$ cat src/rtl/branch_resolver.sv
// Execute-stage branch resolution: evaluates conditional branches, checks the
// fetch prediction, drives redirect/flush and returns training feedback.
module branch_resolver #(
    parameter int unsigned XLEN         = 64,
    parameter int unsigned FLUSH_CYCLES = 2,
    parameter int unsigned CNT_W        = 32
) (
    input  logic              clk_in,
    input  logic              rst_in,
    input  logic              ex_valid_in,
    input  logic              ex_is_branch_in,
    input  logic [2:0]        ex_funct3_in,
    input  logic [XLEN-1:0]   ex_pc_in,
    input  logic [XLEN-1:0]   ex_imm_in,
    input  logic [XLEN-1:0]   rs1_val_in,
    input  logic [XLEN-1:0]   rs2_val_in,
    input  logic              ex_pred_taken_in,
    input  logic [XLEN-1:0]   ex_pred_target_in,
    input  logic              interrupt_signal_in,
    output logic              redirect_out,
    output logic [XLEN-1:0]   redirect_pc_out,
    output logic              flush_out,
    output logic              branch_jump_signal_out,
    output logic [2:0]        branch_type_signal_out,
    output logic              update_valid_out,
    output logic [CNT_W-1:0]  branch_count_out,
    output logic [CNT_W-1:0]  mispredict_count_out
);

    localparam int unsigned FCW = (FLUSH_CYCLES < 2) ? 1 : $clog2(FLUSH_CYCLES);

    typedef enum logic {
        S_IDLE  = 1'b0,
        S_FLUSH = 1'b1
    } state_t;

    state_t           r_state;
    logic [FCW-1:0]   r_fcnt;
    logic             r_redirect;
    logic [XLEN-1:0]  r_redirect_pc;
    logic             r_flush;
    logic             r_jump;
    logic [2:0]       r_type;
    logic             r_update;
    logic [CNT_W-1:0] r_br_cnt;
    logic [CNT_W-1:0] r_mis_cnt;

    logic             w_eq;
    logic             w_lt;
    logic             w_ltu;
    logic             w_taken;
    logic             w_legal;
    logic             w_resolve;
    logic [XLEN-1:0]  w_target;
    logic [XLEN-1:0]  w_next_pc;
    logic             w_mispredict;

    assign w_eq      = (rs1_val_in == rs2_val_in);
    assign w_lt      = ($signed(rs1_val_in) < $signed(rs2_val_in));
    assign w_ltu     = (rs1_val_in < rs2_val_in);
    // funct3 010/011 are not conditional branches
    assign w_legal   = ex_funct3_in[2] | ~ex_funct3_in[1];
    assign w_resolve = ex_valid_in & ex_is_branch_in & w_legal
                     & (r_state == S_IDLE) & ~interrupt_signal_in;
    assign w_target  = ex_pc_in + ex_imm_in;
    assign w_next_pc = w_taken ? w_target : (ex_pc_in + XLEN'(4));
    // predicted target only matters when the branch was predicted taken
    assign w_mispredict = (w_taken != ex_pred_taken_in)
                        | (w_taken & (ex_pred_target_in != w_target));

    always_comb begin
        w_taken = 1'b0;
        case (ex_funct3_in)
            3'b000:  w_taken = w_eq;
            3'b001:  w_taken = ~w_eq;
            3'b100:  w_taken = w_lt;
            3'b101:  w_taken = ~w_lt;
            3'b110:  w_taken = w_ltu;
            3'b111:  w_taken = ~w_ltu;
            default: w_taken = 1'b0;
        endcase
    end

    always_ff @(posedge clk_in) begin
        if (rst_in) begin
            r_state       <= S_IDLE;
            r_fcnt        <= '0;
            r_redirect    <= 1'b0;
            r_redirect_pc <= '0;
            r_flush       <= 1'b0;
            r_jump        <= 1'b0;
            r_type        <= 3'b000;
            r_update      <= 1'b0;
            r_br_cnt      <= '0;
            r_mis_cnt     <= '0;
        end else begin
            r_redirect <= 1'b0;
            r_update   <= 1'b0;
            r_jump     <= 1'b0;
            if (interrupt_signal_in) begin
                r_state <= S_IDLE;
                r_fcnt  <= '0;
                r_flush <= 1'b0;
            end else begin
                case (r_state)
                    S_IDLE: begin
                        if (w_resolve) begin
                            r_update <= 1'b1;
                            r_jump   <= w_taken;
                            r_type   <= {ex_funct3_in[1], ex_funct3_in[2], ex_funct3_in[0]};
                            if (r_br_cnt != {CNT_W{1'b1}})
                                r_br_cnt <= r_br_cnt + CNT_W'(1);
                            if (w_mispredict) begin
                                if (r_mis_cnt != {CNT_W{1'b1}})
                                    r_mis_cnt <= r_mis_cnt + CNT_W'(1);
                                r_redirect    <= 1'b1;
                                r_redirect_pc <= w_next_pc;
                                r_flush       <= 1'b1;
                                r_fcnt        <= FCW'(FLUSH_CYCLES - 1);
                                r_state       <= S_FLUSH;
                            end
                        end
                    end
                    S_FLUSH: begin
                        // flush stays high through the cycle the counter reads zero
                        if (r_fcnt == '0) begin
                            r_state <= S_IDLE;
                            r_flush <= 1'b0;
                        end else begin
                            r_fcnt <= r_fcnt - FCW'(1);
                        end
                    end
                    default: r_state <= S_IDLE;
                endcase
            end
        end
    end

    assign redirect_out           = r_redirect;
    assign redirect_pc_out        = r_redirect_pc;
    assign flush_out              = r_flush;
    assign branch_jump_signal_out = r_jump;
    assign branch_type_signal_out = r_type;
    assign update_valid_out       = r_update;
    assign branch_count_out       = r_br_cnt;
    assign mispredict_count_out   = r_mis_cnt;

endmodule

$ cat config.mk
export PLATFORM = ihp-sg13g2
export DESIGN_NAME = branch_resolver
export DESIGN_NICKNAME = d
export VERILOG_FILES = /design/src/rtl/branch_resolver.sv
export SDC_FILE = /design/constraint.sdc
export NUM_CORES = 1
export LEC_CHECK = 0
export ABC_CLOCK_PERIOD_IN_PS = 2800
export BUFFER_PORTS_ARGS = -buffer_cell sg13g2_buf_1
export CAP_MARGIN = 0
export CORE_MARGIN = 20
export CORE_UTILIZATION = 40
export CTS_CLUSTER_SIZE = 8
export DETAILED_ROUTE_END_ITERATION = 8
export PLACE_DENSITY = 0.73
export RECOVER_POWER = 100
export SYNTH_ARGS = -nofsm -noshare
export SYNTH_HDL_FRONTEND = slang
export SYNTH_SLANG_ARGS = --single-unit
$ cat constraint.sdc
create_clock -name clk_in -period 2.8 [get_ports clk_in]
set_clock_uncertainty 0.05 [all_clocks]
set_input_delay 0.28 -clock clk_in [delete_from_list [all_inputs] [get_ports clk_in]]
set_output_delay 0.28 -clock clk_in [all_outputs]
set_load 0.02 [all_outputs]
==> run_results.csv, run 1 <==
group,metric,value,unit
synth,synth.ff_latch_count,137,
run,max_cap_violations,0,
drt,routed-wl-metal3,50.1,mm
power_and_ir_drop,leakage,2510,nW
global_routing,vias_in_the_first_global_route,24100,
synth,synth_area,34500,µm²
floorplan,io-pin-count,464,
drt,routed_via_density,5.92,
sta,rsz_0062_raised_after_global_routing,"yes",
sta,slew-limit-headroom,0.809,
hold_path,worst_hold_path_type,"input pin to flop",
critical_path,data_arrival_time_of_the_critical_path,3350,ps
synth,synth_sequential_area_ratio,0.195,
placed_design,placed_cells,4207,
sta,period_needed,3220,ps
power_and_ir_drop,ir_drop,7.62,mV
drt,firstDrtPassIters,5,
sta,setup_tns,-34760,ps
synth,synth_top_cell_by_area,"dfrbpq_1",
critical_path,worst_ep_required_time,2930,ps
cells_and_area,layout-area-overhead-vs-synth,40.3,%
clock_tree,cts-buffers-inserted,49,
floorplan,design.die.area,111000,µm²
global_routing,grt_max_degree,17,
clock_tree,cts_max_path_buffers,3,
floorplan,num_rows,76,
synth,synth_top_area_share,0.195,
global_routing,grt_ovf,0,
clock_tree,tritoncts_clock_tree,"built",
sta,drv_slew,0,
sta,final_hold_viol_count,0,
run_status,run_status,"finished, violations left",
clock_tree,clock_tree.root_cell,"buf_16",
sta,final_min_period_over_clock_period,1.15,
synth,yosys_warnings,1,
drt,topRoutingLayerUsed,"Metal5",
power_and_ir_drop,pwr_density_cell,183,nW/µm²
sta,finalSetupViolCount,100,
placed_design,hpwlAfterDp,97.9,mm
cells_and_area,final_core_util,0.575,
run_status,failed_checks,"max-fanout violations, negative setup slack",
sta,worst_slew_pin_slew,479,ps
critical_path,setup.worst_path.end_class,"flop",
floorplan,dieWidth,334,µm
cells_and_area,num-nets-final,4650,
drt,dr_total_vias,25600,
cells_and_area,final-instance-count-excl-fill,4329,
power_and_ir_drop,power.total,0.00884,W
floorplan,start_util,0.410,
synth,count_of_mapped_cells_out_of_synthesis,2869,
clock_tree,clock_latency,300,ps
drt,route.metal4.wl,11.4,mm
clock_tree,cts.sinks,137,
synth,synth_ff_type,"dfrbpq_1",
placed_design,placement.io_buffers,463,
cells_and_area,post_route_cells_drive_above_1_share,0.0887,
critical_path,critical_path_peak_fanout,8,
clock_tree,cts-htree-levels,5,
global_routing,first_pass_grt_wire_length,169,mm
floorplan,n_tap_cell,0,
sta,achievable-frequency,311,MHz
global_routing,antenna_found_initial,1,
synth,yosysMostFrequentCell,"nor2_1",
drt,drt-initial-drc-count,1900,
drt,drt.antenna.violating_nets,0,
critical_path,criticalPathCategory,"input pin to flop",
placed_design,finalWeightedCongestion,0.596,
clock_tree,clk_pin_slew_worst_paths,20,ps
drt,finalWirelength,118,mm
synth,post_synth_most_frequent_cells,"236 x nor2_1, 228 x xnor2_1, 227 x a21oi_1",
synth,synth_area_per_cell,12.0,µm²
floorplan,coreArea,84300,µm²
floorplan,floorplan.die.height,334,µm
sta,fanout_violations,1,
global_routing,track_usage,0.131,
sta,fin_worst_hold_slack,208,ps
drt,wl_per_cell,27.3,µm
critical_path,timing.critical_path.from_type,"input pin",
synth,synth_cell_type_count,37,
drt,detail_route.drc_violations,0,
sta,worst_setup_margin,-420,ps
drt,wire_length_on_metal2,56.3,mm
synth,post_synth_main_area_contributors,"dfrbpq_1 19%, xnor2_1 9.6%, a21oi_1 6.0%",
path summary, 6_finish.rpt:
path / cells past startpoint / slack (ps) / startpoint / endpoint
setup / recovery: 25 / -420 / ex_pc_in[0] / redirect_pc_out[0]$_SDFFE_PP0P_
hold / removal: 3 / 210 / ex_funct3_in[0] / branch_type_signal_out[0]$_SDFFE_PP0P_
setup reg to reg: 15 / 490 / branch_count_out[22]$_SDFFE_PP0P_ / branch_count_out[25]$_SDFFE_PP0P_
hold reg to reg: 2 / 240 / redirect_pc_out[5]$_SDFFE_PP0P_ / redirect_pc_out[5]$_SDFFE_PP0P_
power breakdown:
part           switching (W)  internal [W]
clock                0.00101       0.00254
combinational        0.00143       0.00114
sequential         0.0000197       0.00270
cells in the final DEF, fill, tap and decap left out, types with 37 or more instances in the layout:
cell type,count
buf_1,1453
xor2_1,114
a21o_1,45
a21oi_2,85
buf_2,80
mux2_1,37
nor2b_1,69
nand2_2,63
nand2_1,209
xnor2_1,228
or3_1,46
nor4_1,48
inv_1,125
nor3_1,76
a21oi_1,167
buf_16,77
tiehi,137
nand4_1,65
nand2b_1,91
a22oi_1,49
or2_1,54
o21ai_1,208
nor2_1,229
dfrbpq_1,137
a221oi_1,66
and2_1,64
nand3_1,132
state kept, by name, summed over array words and instances (netlist names):
name / cells
branch_count_out: 32
branch_jump_signal_out: 1
branch_type_signal_out: 3
flush_out: 1
mispredict_count_out: 32
r_fcnt: 1
r_state: 1
redirect_out: 1
redirect_pc_out: 64
update_valid_out: 1
logic make-up (layout without fill, tap and decap cells):
kind of cell	count (synthesis)	count (layout)	synth area share
AND/OR/NAND/NOR	1274	1274	0.342
buffers and inverters	457	1780	0.114
multiplexers	37	37	0.0195
AO/OA/AOI/OAI	621	621	0.185
flip-flops	137	137	0.195
other	1	138	0.000210
XOR/XNOR	342	342	0.144
what timing repair did:
item	in CTS	in global routing
gates resized for setup	78	104
hold buffers	0	0
endpoints found under the setup margin	100	100
setup buffers	46	22
pin swaps	48	69
critical path: stages:
cell and delay [ps]:
buf_16 50, nand3_1 190, a22oi_1 220, a221oi_1 160, buf_2 130, buf_1 70, buf_1 70, nor2_1 120
buf_1 130, buf_2 100, mux2_1 160, nor3_1 110, nand4_1 130, nor3_1 130, nand4_1 140, buf_2 130
nor4_2 160, nand4_1 180, buf_2 140, nand2_2 50, buf_2 90, buf_8 90, buf_16 80, mux2_1 160
and2_1 80
metrics by stage:
step / area [µm²] / setup WS [ps]
2_1_floorplan: 35600 / -74.9
3_3_place_gp: 44100 / -719
6_report: 48400 / -420
3_5_place_dp: 44100 / -790
5_1_grt: 48400 / -521
4_1_cts: 47200 / -151
final cells by class:
cell class / count / area, µm²
fill: 4874 / 35800
clock buffer: 49 / 2220
multi-input combinational: 2274 / 24300
timing repair buffer: 1606 / 13500
antenna: 1 / 5.44
inverter: 116 / 631
sequential: 137 / 6710
tie: 137 / 994
clock inverter: 9 / 49.0
layer usage:
metal,GRT usage,up-vias
Metal1,-,12600
Metal2,0.319,11600
Metal3,0.202,1350
Metal4,0.0157,29
Metal5,0.000519,-
Power figures use the tool's default switching activity.
==> run 2: changes to the inputs <==
- CTS_BUF_LIST: unset -> sg13g2_buf_8
- MAX_ROUTING_LAYER: unset -> Metal4
- REMOVE_ABC_BUFFERS: unset -> 1
==> run 2 against run 1 <==
  * The run still ends with max-fanout violations, negative setup slack unresolved
  * Global-route usage is 5.0 points higher
  * Non-clock buffer count increased by 8
  * Combinational power about the same
  * Die area unchanged
  * Register-to-register slack lost 100 ps
  * Via count is 0.32% lower
  * Final area down 2.5%
  * Setup slack gained 110 ps
  * Cell count up 0.16%
  * First-iteration DRC count grew 9.1%
  * Clock power shrank 43%
  * Sequential power about the same
  * Critical endpoint is now mispredict_count_out[12]$_SDFFE_PP0P_
  * Highest routed layer is now Metal4
==> run_results.csv, run 2 (synthesis gave the netlist of run 1 again) <==
group,metric,value,unit
clock_tree,tritoncts_clock_tree,"built",
critical_path,timing.critical_path.from_type,"input pin",
drt,dr_total_vias,25600,
placed_design,placement.io_buffers,463,
clock_tree,cts-htree-levels,5,
sta,rsz_0062_raised_after_global_routing,"yes",
floorplan,floorplan.die.height,334,µm
cells_and_area,layout_common_cells,"1,453 x buf_1, 232 x nor2_1, 228 x xnor2_1",
critical_path,max_stage_delay,320,ps
sta,period_needed,3110,ps
critical_path,setup.worst_path.end_class,"flop",
global_routing,grt_ovf,0,
sta,worst_slew_pin_slew,446,ps
sta,slew-limit-headroom,0.822,
sta,finalSetupViolCount,100,
drt,finalWirelength,116,mm
floorplan,n_tap_cell,0,
critical_path,criticalPathCategory,"input pin to flop",
critical_path,cp_top_family,"compound AO/OA/AOI/OAI gates",
critical_path,crit_slowest_cell,"a221oi_1",
drt,detail_route.drc_violations,0,
sta,final_min_period_over_clock_period,1.11,
drt,wl_per_cell,26.7,µm
floorplan,design.die.area,111000,µm²
clock_tree,clk_pin_slew_worst_paths,30,ps
drt,wire_length_on_metal2,56.7,mm
placed_design,hpwlAfterDp,98.2,mm
cells_and_area,layout_commonest_cell,"buf_1",
critical_path,path_cells,"buf_1 > a21oi_2 > a22oi_1 > a221oi_1 > buf_8 > nor4_2 > buf_1 > or4_1 > buf_8 > a221oi_1 > buf_1 > o21ai_1 > buf_2 > mux2_1 > a21o_1 > nor4_1 > nand4_1 > nand2_2 > buf_8 > buf_8 > buf_16 > buf_16 > o21ai_1 > a21oi_2",
placed_design,finalWeightedCongestion,0.756,
power_and_ir_drop,leakage,2540,nW
critical_path,critical_path_peak_fanout,8,
critical_path,critical_path.most_common_cell,"buf_8",
drt,firstDrtPassIters,5,
sta,achievable-frequency,321,MHz
drt,routed-wl-metal3,48.0,mm
clock_tree,cts_max_path_buffers,3,
floorplan,dieWidth,334,µm
global_routing,vias_in_the_first_global_route,24100,
sta,drv_slew,0,
global_routing,first_pass_grt_wire_length,169,mm
drt,drt.antenna.violating_nets,0,
critical_path,crit_buf_inv,10,
floorplan,io-pin-count,464,
clock_tree,cts.sinks,137,
sta,final_hold_viol_count,0,
hold_path,worst_hold_path_type,"input pin to flop",
run_status,run_status,"finished, violations left",
sta,fanout_violations,1,
power_and_ir_drop,ir_drop,5.80,mV
drt,route.metal4.wl,10.9,mm
power_and_ir_drop,pwr_density_cell,154,nW/µm²
cells_and_area,inserted_diodes,0,
cells_and_area,post_route_cells_drive_above_1_share,0.0828,
clock_tree,cts_hold_buffers,0,
critical_path,worst_ep_required_time,2950,ps
power_and_ir_drop,power.total,0.00728,W
floorplan,num_rows,76,
cells_and_area,num-nets-final,4658,
floorplan,start_util,0.410,
global_routing,track_usage,0.181,
global_routing,grt_max_degree,17,
drt,drt-initial-drc-count,2072,
sta,worst_setup_margin,-314,ps
run_status,failed_checks,"max-fanout violations, negative setup slack",
clock_tree,clock_latency,330,ps
floorplan,coreArea,84300,µm²
drt,topRoutingLayerUsed,"Metal4",
cells_and_area,largest_register_ff_count,64,
cells_and_area,layout-area-overhead-vs-synth,36.8,%
run,max_cap_violations,0,
critical_path,data_arrival_time_of_the_critical_path,3270,ps
sta,setup_tns,-27360,ps
clock_tree,clock_tree.root_cell,"buf_8",
drt,routed_via_density,5.89,
global_routing,antenna_found_initial,0,
clock_tree,cts-buffers-inserted,49,
==> run 2: cell types whose count changed in the layout (fill, tap and decap cells not counted), moves of 3 or more <==
| cell | change |
|---|---|
| a21oi_2 | -30 |
| buf_8 | +56 |
| buf_16 | -53 |
| a21oi_1 | +30 |
| nor2_1 | +3 |
| buf_4 | +7 |
| nor2_2 | -3 |
==> run 2: where the power goes <==
part	switching, W	internal, W
combinational	0.00140	0.00113
sequential	0.0000156	0.00269
clock	0.000738	0.00129
total	0.00216	0.00512
==> run 2: worst paths after layout <==
kind	from	end	slack [ps]	cells after the start
max	ex_pc_in[2]	mispredict_count_out[12]$_SDFFE_PP0P_	-310	24
min reg2reg	redirect_pc_out[44]$_SDFFE_PP0P_	redirect_pc_out[44]$_SDFFE_PP0P_	240	2
max reg2reg	branch_count_out[8]$_SDFFE_PP0P_	branch_count_out[28]$_SDFFE_PP0P_	390	15
min	ex_funct3_in[1]	branch_type_signal_out[2]$_SDFFE_PP0P_	140	3
==> run 2: layout make-up <==
class                           count  area, µm²
Inverter                          116        631
Tie cell                          137        994
Timing Repair Buffer             1614      13600
Fill cell                        5002      37000
Multi-Input combinational cell   2274      24100
Clock buffer                       49       1160
Clock inverter                      9       49.0
Sequential cell                   137       6710
==> run 2: stage by stage <==
stage          hold WS, ps  worst slack, ps  instances  utilization  instance area (µm²)
6_report               145             -314       4336        0.560                47200
5_1_grt               97.5             -398       4336        0.560                47200
4_1_cts                111             -151       4313        0.553                46600
2_1_floorplan          224            -4730       2664            -                32200
3_5_place_dp           234             -856       4186        0.523                44000
3_3_place_gp           229             -716       4185        0.522                44000
==> run 2: worst register-to-register path, stage delays in order (launching register included) <==
cell	delay, ps
dfrbpq_1	230
nand4_1	70
or2_1	100
nor4_1	70
and2_1	110
and2_1	90
a21oi_1	140
and2_1	210
nor2b_1	190
and3_1	200
nand2_1	90
nor2_1	200
and2_1	180
nand3_1	120
xor2_1	130
nor2_1	90
==> run 2: routing by layer <==
metal	global-route usage	vias up
Metal1	-	12700
Metal2	0.324	11600
Metal3	0.198	1286
Metal4	0.0157	0
Metal5	-	-
==> run 2: what timing repair did <==
action | 4_1_cts | 5_1_grt
gates resized for setup | 106 | 52
gates cloned | 0 | 0
endpoints found under the setup margin | 100 | 100
pin swaps | 58 | 73
setup buffers | 72 | 27
==> run 3: changes to the inputs <==
- ABC_CLOCK_PERIOD_IN_PS: 2800 -> 2490
- CELL_PAD_IN_SITES_DETAIL_PLACEMENT: unset -> 1
- CELL_PAD_IN_SITES_GLOBAL_PLACEMENT: unset -> 1
- PLACE_DENSITY: 0.73 -> 0.91
- clock period: 2.8 -> 2.49 ns (I/O delays scaled with it)
==> run 3 against run 2 <==
  * The flow still finishes with violations (max-fanout violations, negative setup slack)
  * Clock power is 16% higher
  * Core utilization is 1.9 points higher
  * Critical path type unchanged
  * Die area stayed put
  * Largest cell class unchanged
  * Setup slack worse by 1000 ps
  * Hold slack worse by 67 ps
  * Sequential power is 13% higher
==> run_results.csv, run 3 (synthesis gave the netlist of run 1 again) <==
group,metric,value,unit
cells_and_area,largest_register_ff_count,64,
global_routing,grt_max_degree,17,
drt,drt-initial-drc-count,4561,
critical_path,critical_path.most_common_cell,"buf_2",
floorplan,coreArea,84300,µm²
global_routing,grt_ovf,0,
run_status,failed_checks,"max-fanout violations, negative setup slack",
sta,fanout_violations,1,
power_and_ir_drop,pwr-share-comb,0.403,
drt,dr_total_vias,33000,
sta,period_needed,3820,ps
floorplan,n_tap_cell,0,
critical_path,crit_buf_inv,11,
power_and_ir_drop,switching_share,0.354,
drt,wl_per_cell,43.6,µm
global_routing,vias_in_the_first_global_route,29600,
critical_path,cp_top_family,"buffers and inverters",
sta,worst_setup_margin,-1330,ps
power_and_ir_drop,power.share.sequential,0.337,
cells_and_area,layout_common_cells,"1,532 x buf_1, 228 x xnor2_1, 220 x nor2_1",
power_and_ir_drop,power.internal,0.00584,W
run_status,run_status,"finished, violations left",
global_routing,first_pass_grt_wire_length,251,mm
floorplan,dieWidth,334,µm
cells_and_area,layout-area-overhead-vs-synth,41.6,%
critical_path,crit_slowest_cell,"xor2_1",
drt,detail_route.drc_violations,0,
placed_design,placement.io_buffers,463,
critical_path,max_stage_delay,350,ps
critical_path,criticalPathCategory,"input pin to flop",
cells_and_area,inserted_diodes,0,
cells_and_area,fillCellCount,6667,
power_and_ir_drop,ir_drop,7.88,mV
sta,achievable-frequency,262,MHz
sta,drv_slew,0,
global_routing,antenna_found_initial,0,
critical_path,critical_path_peak_fanout,8,
drt,firstDrtPassIters,6,
cells_and_area,ff_latch_area,6710,µm²
sta,finalSetupViolCount,100,
clock_tree,tritoncts_clock_tree,"built",
drt,routed_via_density,7.40,
sta,worst_slew_pin_slew,549,ps
clock_tree,cts-htree-levels,5,
critical_path,worst_ep_required_time,2630,ps
cells_and_area,num-nets-final,4788,
clock_tree,clock_latency,360,ps
cells_and_area,fin_area,48800,µm²
global_routing,track_usage,0.276,
clock_tree,cts-buffers-inserted,49,
sta,rsz_0062_raised_after_global_routing,"yes",
power_and_ir_drop,power.total,0.00905,W
clock_tree,clock_tree.root_cell,"buf_8",
critical_path,setup.worst_path.end_class,"flop",
power_and_ir_drop,pwr_density_cell,185,nW/µm²
sta,final_hold_viol_count,0,
drt,finalWirelength,195,mm
clock_tree,clk_pin_slew_worst_paths,30,ps
floorplan,start_util,0.410,
critical_path,data_arrival_time_of_the_critical_path,3970,ps
floorplan,io-pin-count,464,
floorplan,num_rows,76,
floorplan,floorplan.die.height,334,µm
clock_tree,cts_max_path_buffers,3,
sta,slew-limit-headroom,0.781,
power_and_ir_drop,leakage,1880,nW
placed_design,finalWeightedCongestion,0.739,
cells_and_area,final-instance-count-excl-fill,4466,
floorplan,design.die.area,111000,µm²
power_and_ir_drop,clock_power_share,0.260,
critical_path,timing.critical_path.from_type,"input pin",
drt,drt.antenna.violating_nets,0,
sta,final_min_period_over_clock_period,1.53,
cells_and_area,multiInputGateArea,24400,µm²
hold_path,worst_hold_path_type,"input pin to flop",
cells_and_area,layout_commonest_cell,"buf_1",
power_and_ir_drop,net-switching-power,0.00320,W
clock_tree,cts.sinks,137,
placed_design,hpwlAfterDp,126,mm
placed_design,placedInstanceArea,44300,µm²
placed_design,placed_cells,4232,
run,max_cap_violations,0,
cells_and_area,post_route_cells_drive_above_1_share,0.106,
==> run 3: cell types whose count changed in the layout (fill, tap and decap cells not counted), moves of 15 or more <==
| cell | change |
|---|---|
| buf_1 | +79 |
| a21oi_1 | -29 |
| buf_2 | +34 |
| buf_8 | +15 |
| a21oi_2 | +29 |
==> run 3: worst paths after layout <==
path / endpoint / from / slack (ps) / depth (start not counted)
max: redirect_pc_out[58]$_SDFFE_PP0P_ / ex_pc_in[27] / -1330 / 26
max reg2reg: branch_count_out[28]$_SDFFE_PP0P_ / branch_count_out[22]$_SDFFE_PP0P_ / 80 / 16
min reg2reg: redirect_pc_out[12]$_SDFFE_PP0P_ / redirect_pc_out[12]$_SDFFE_PP0P_ / 240 / 2
min: branch_type_signal_out[1]$_SDFFE_PP0P_ / ex_funct3_in[2] / 80 / 3
==> run 3: layout make-up <==
type / instances / share of cell area
inverter: 116 / 0.0130
multi-input combinational: 2274 / 0.501
clock inverter: 9 / 0.00100
clock buffer: 49 / 0.0237
timing repair buffer: 1744 / 0.304
tie: 137 / 0.0204
sequential: 137 / 0.137
==> run 3: timing repair <==
| action | CTS | global route |
|---|---|---|
| gates resized for setup | 180 | 107 |
| hold buffers | 0 | 0 |
| endpoints found under the hold margin | 0 | 0 |
| pin swaps | 119 | 117 |
| endpoints found under the setup margin | 100 | 104 |
| setup buffers | 99 | 81 |
==> run 3: power by group through the flow <==
stage	registers, W	clock network, W	logic (W)
floorplan	0.00309	0	0.00134
global placement	0.00307	0	0.00263
detailed placement	0.00307	0	0.00284
CTS	0.00305	0.00230	0.00306
global route	0.00305	0.00245	0.00375
finish	0.00305	0.00235	0.00365
==> run 3: routing by layer <==
metal   vias to the layer above  routed length [µm]  GRT usage
Metal2                    15600               81200      0.501
Metal3                     4440               70400      0.251
Metal5                        -                   0          -
Metal1                    13000                   -          -
Metal4                        0               43100     0.0813
==> run 3: metrics by stage <==
| step | hold slack [ps] | setup TNS (ps) | util | setup WS (ps) |
|---|---|---|---|---|
| floorplan | 224 | -484620 | - | -5010 |
| global placement | 231 | -88100 | 0.526 | -927 |
| detailed placement | 235 | -107840 | 0.526 | -1130 |
| CTS | 46.0 | -42130 | 0.566 | -478 |
| global route | 0.112 | -122580 | 0.580 | -1300 |
| finish | 77.6 | -125860 | 0.580 | -1330 |
==> run 3: worst register-to-register path: cells and delay by family, from the launching register on <==
family          cells  stage delay (ps)
simple gates       13             1600
flops               1              230
buf+inv             1              110
xor+xnor            1              130
compound gates      1              170
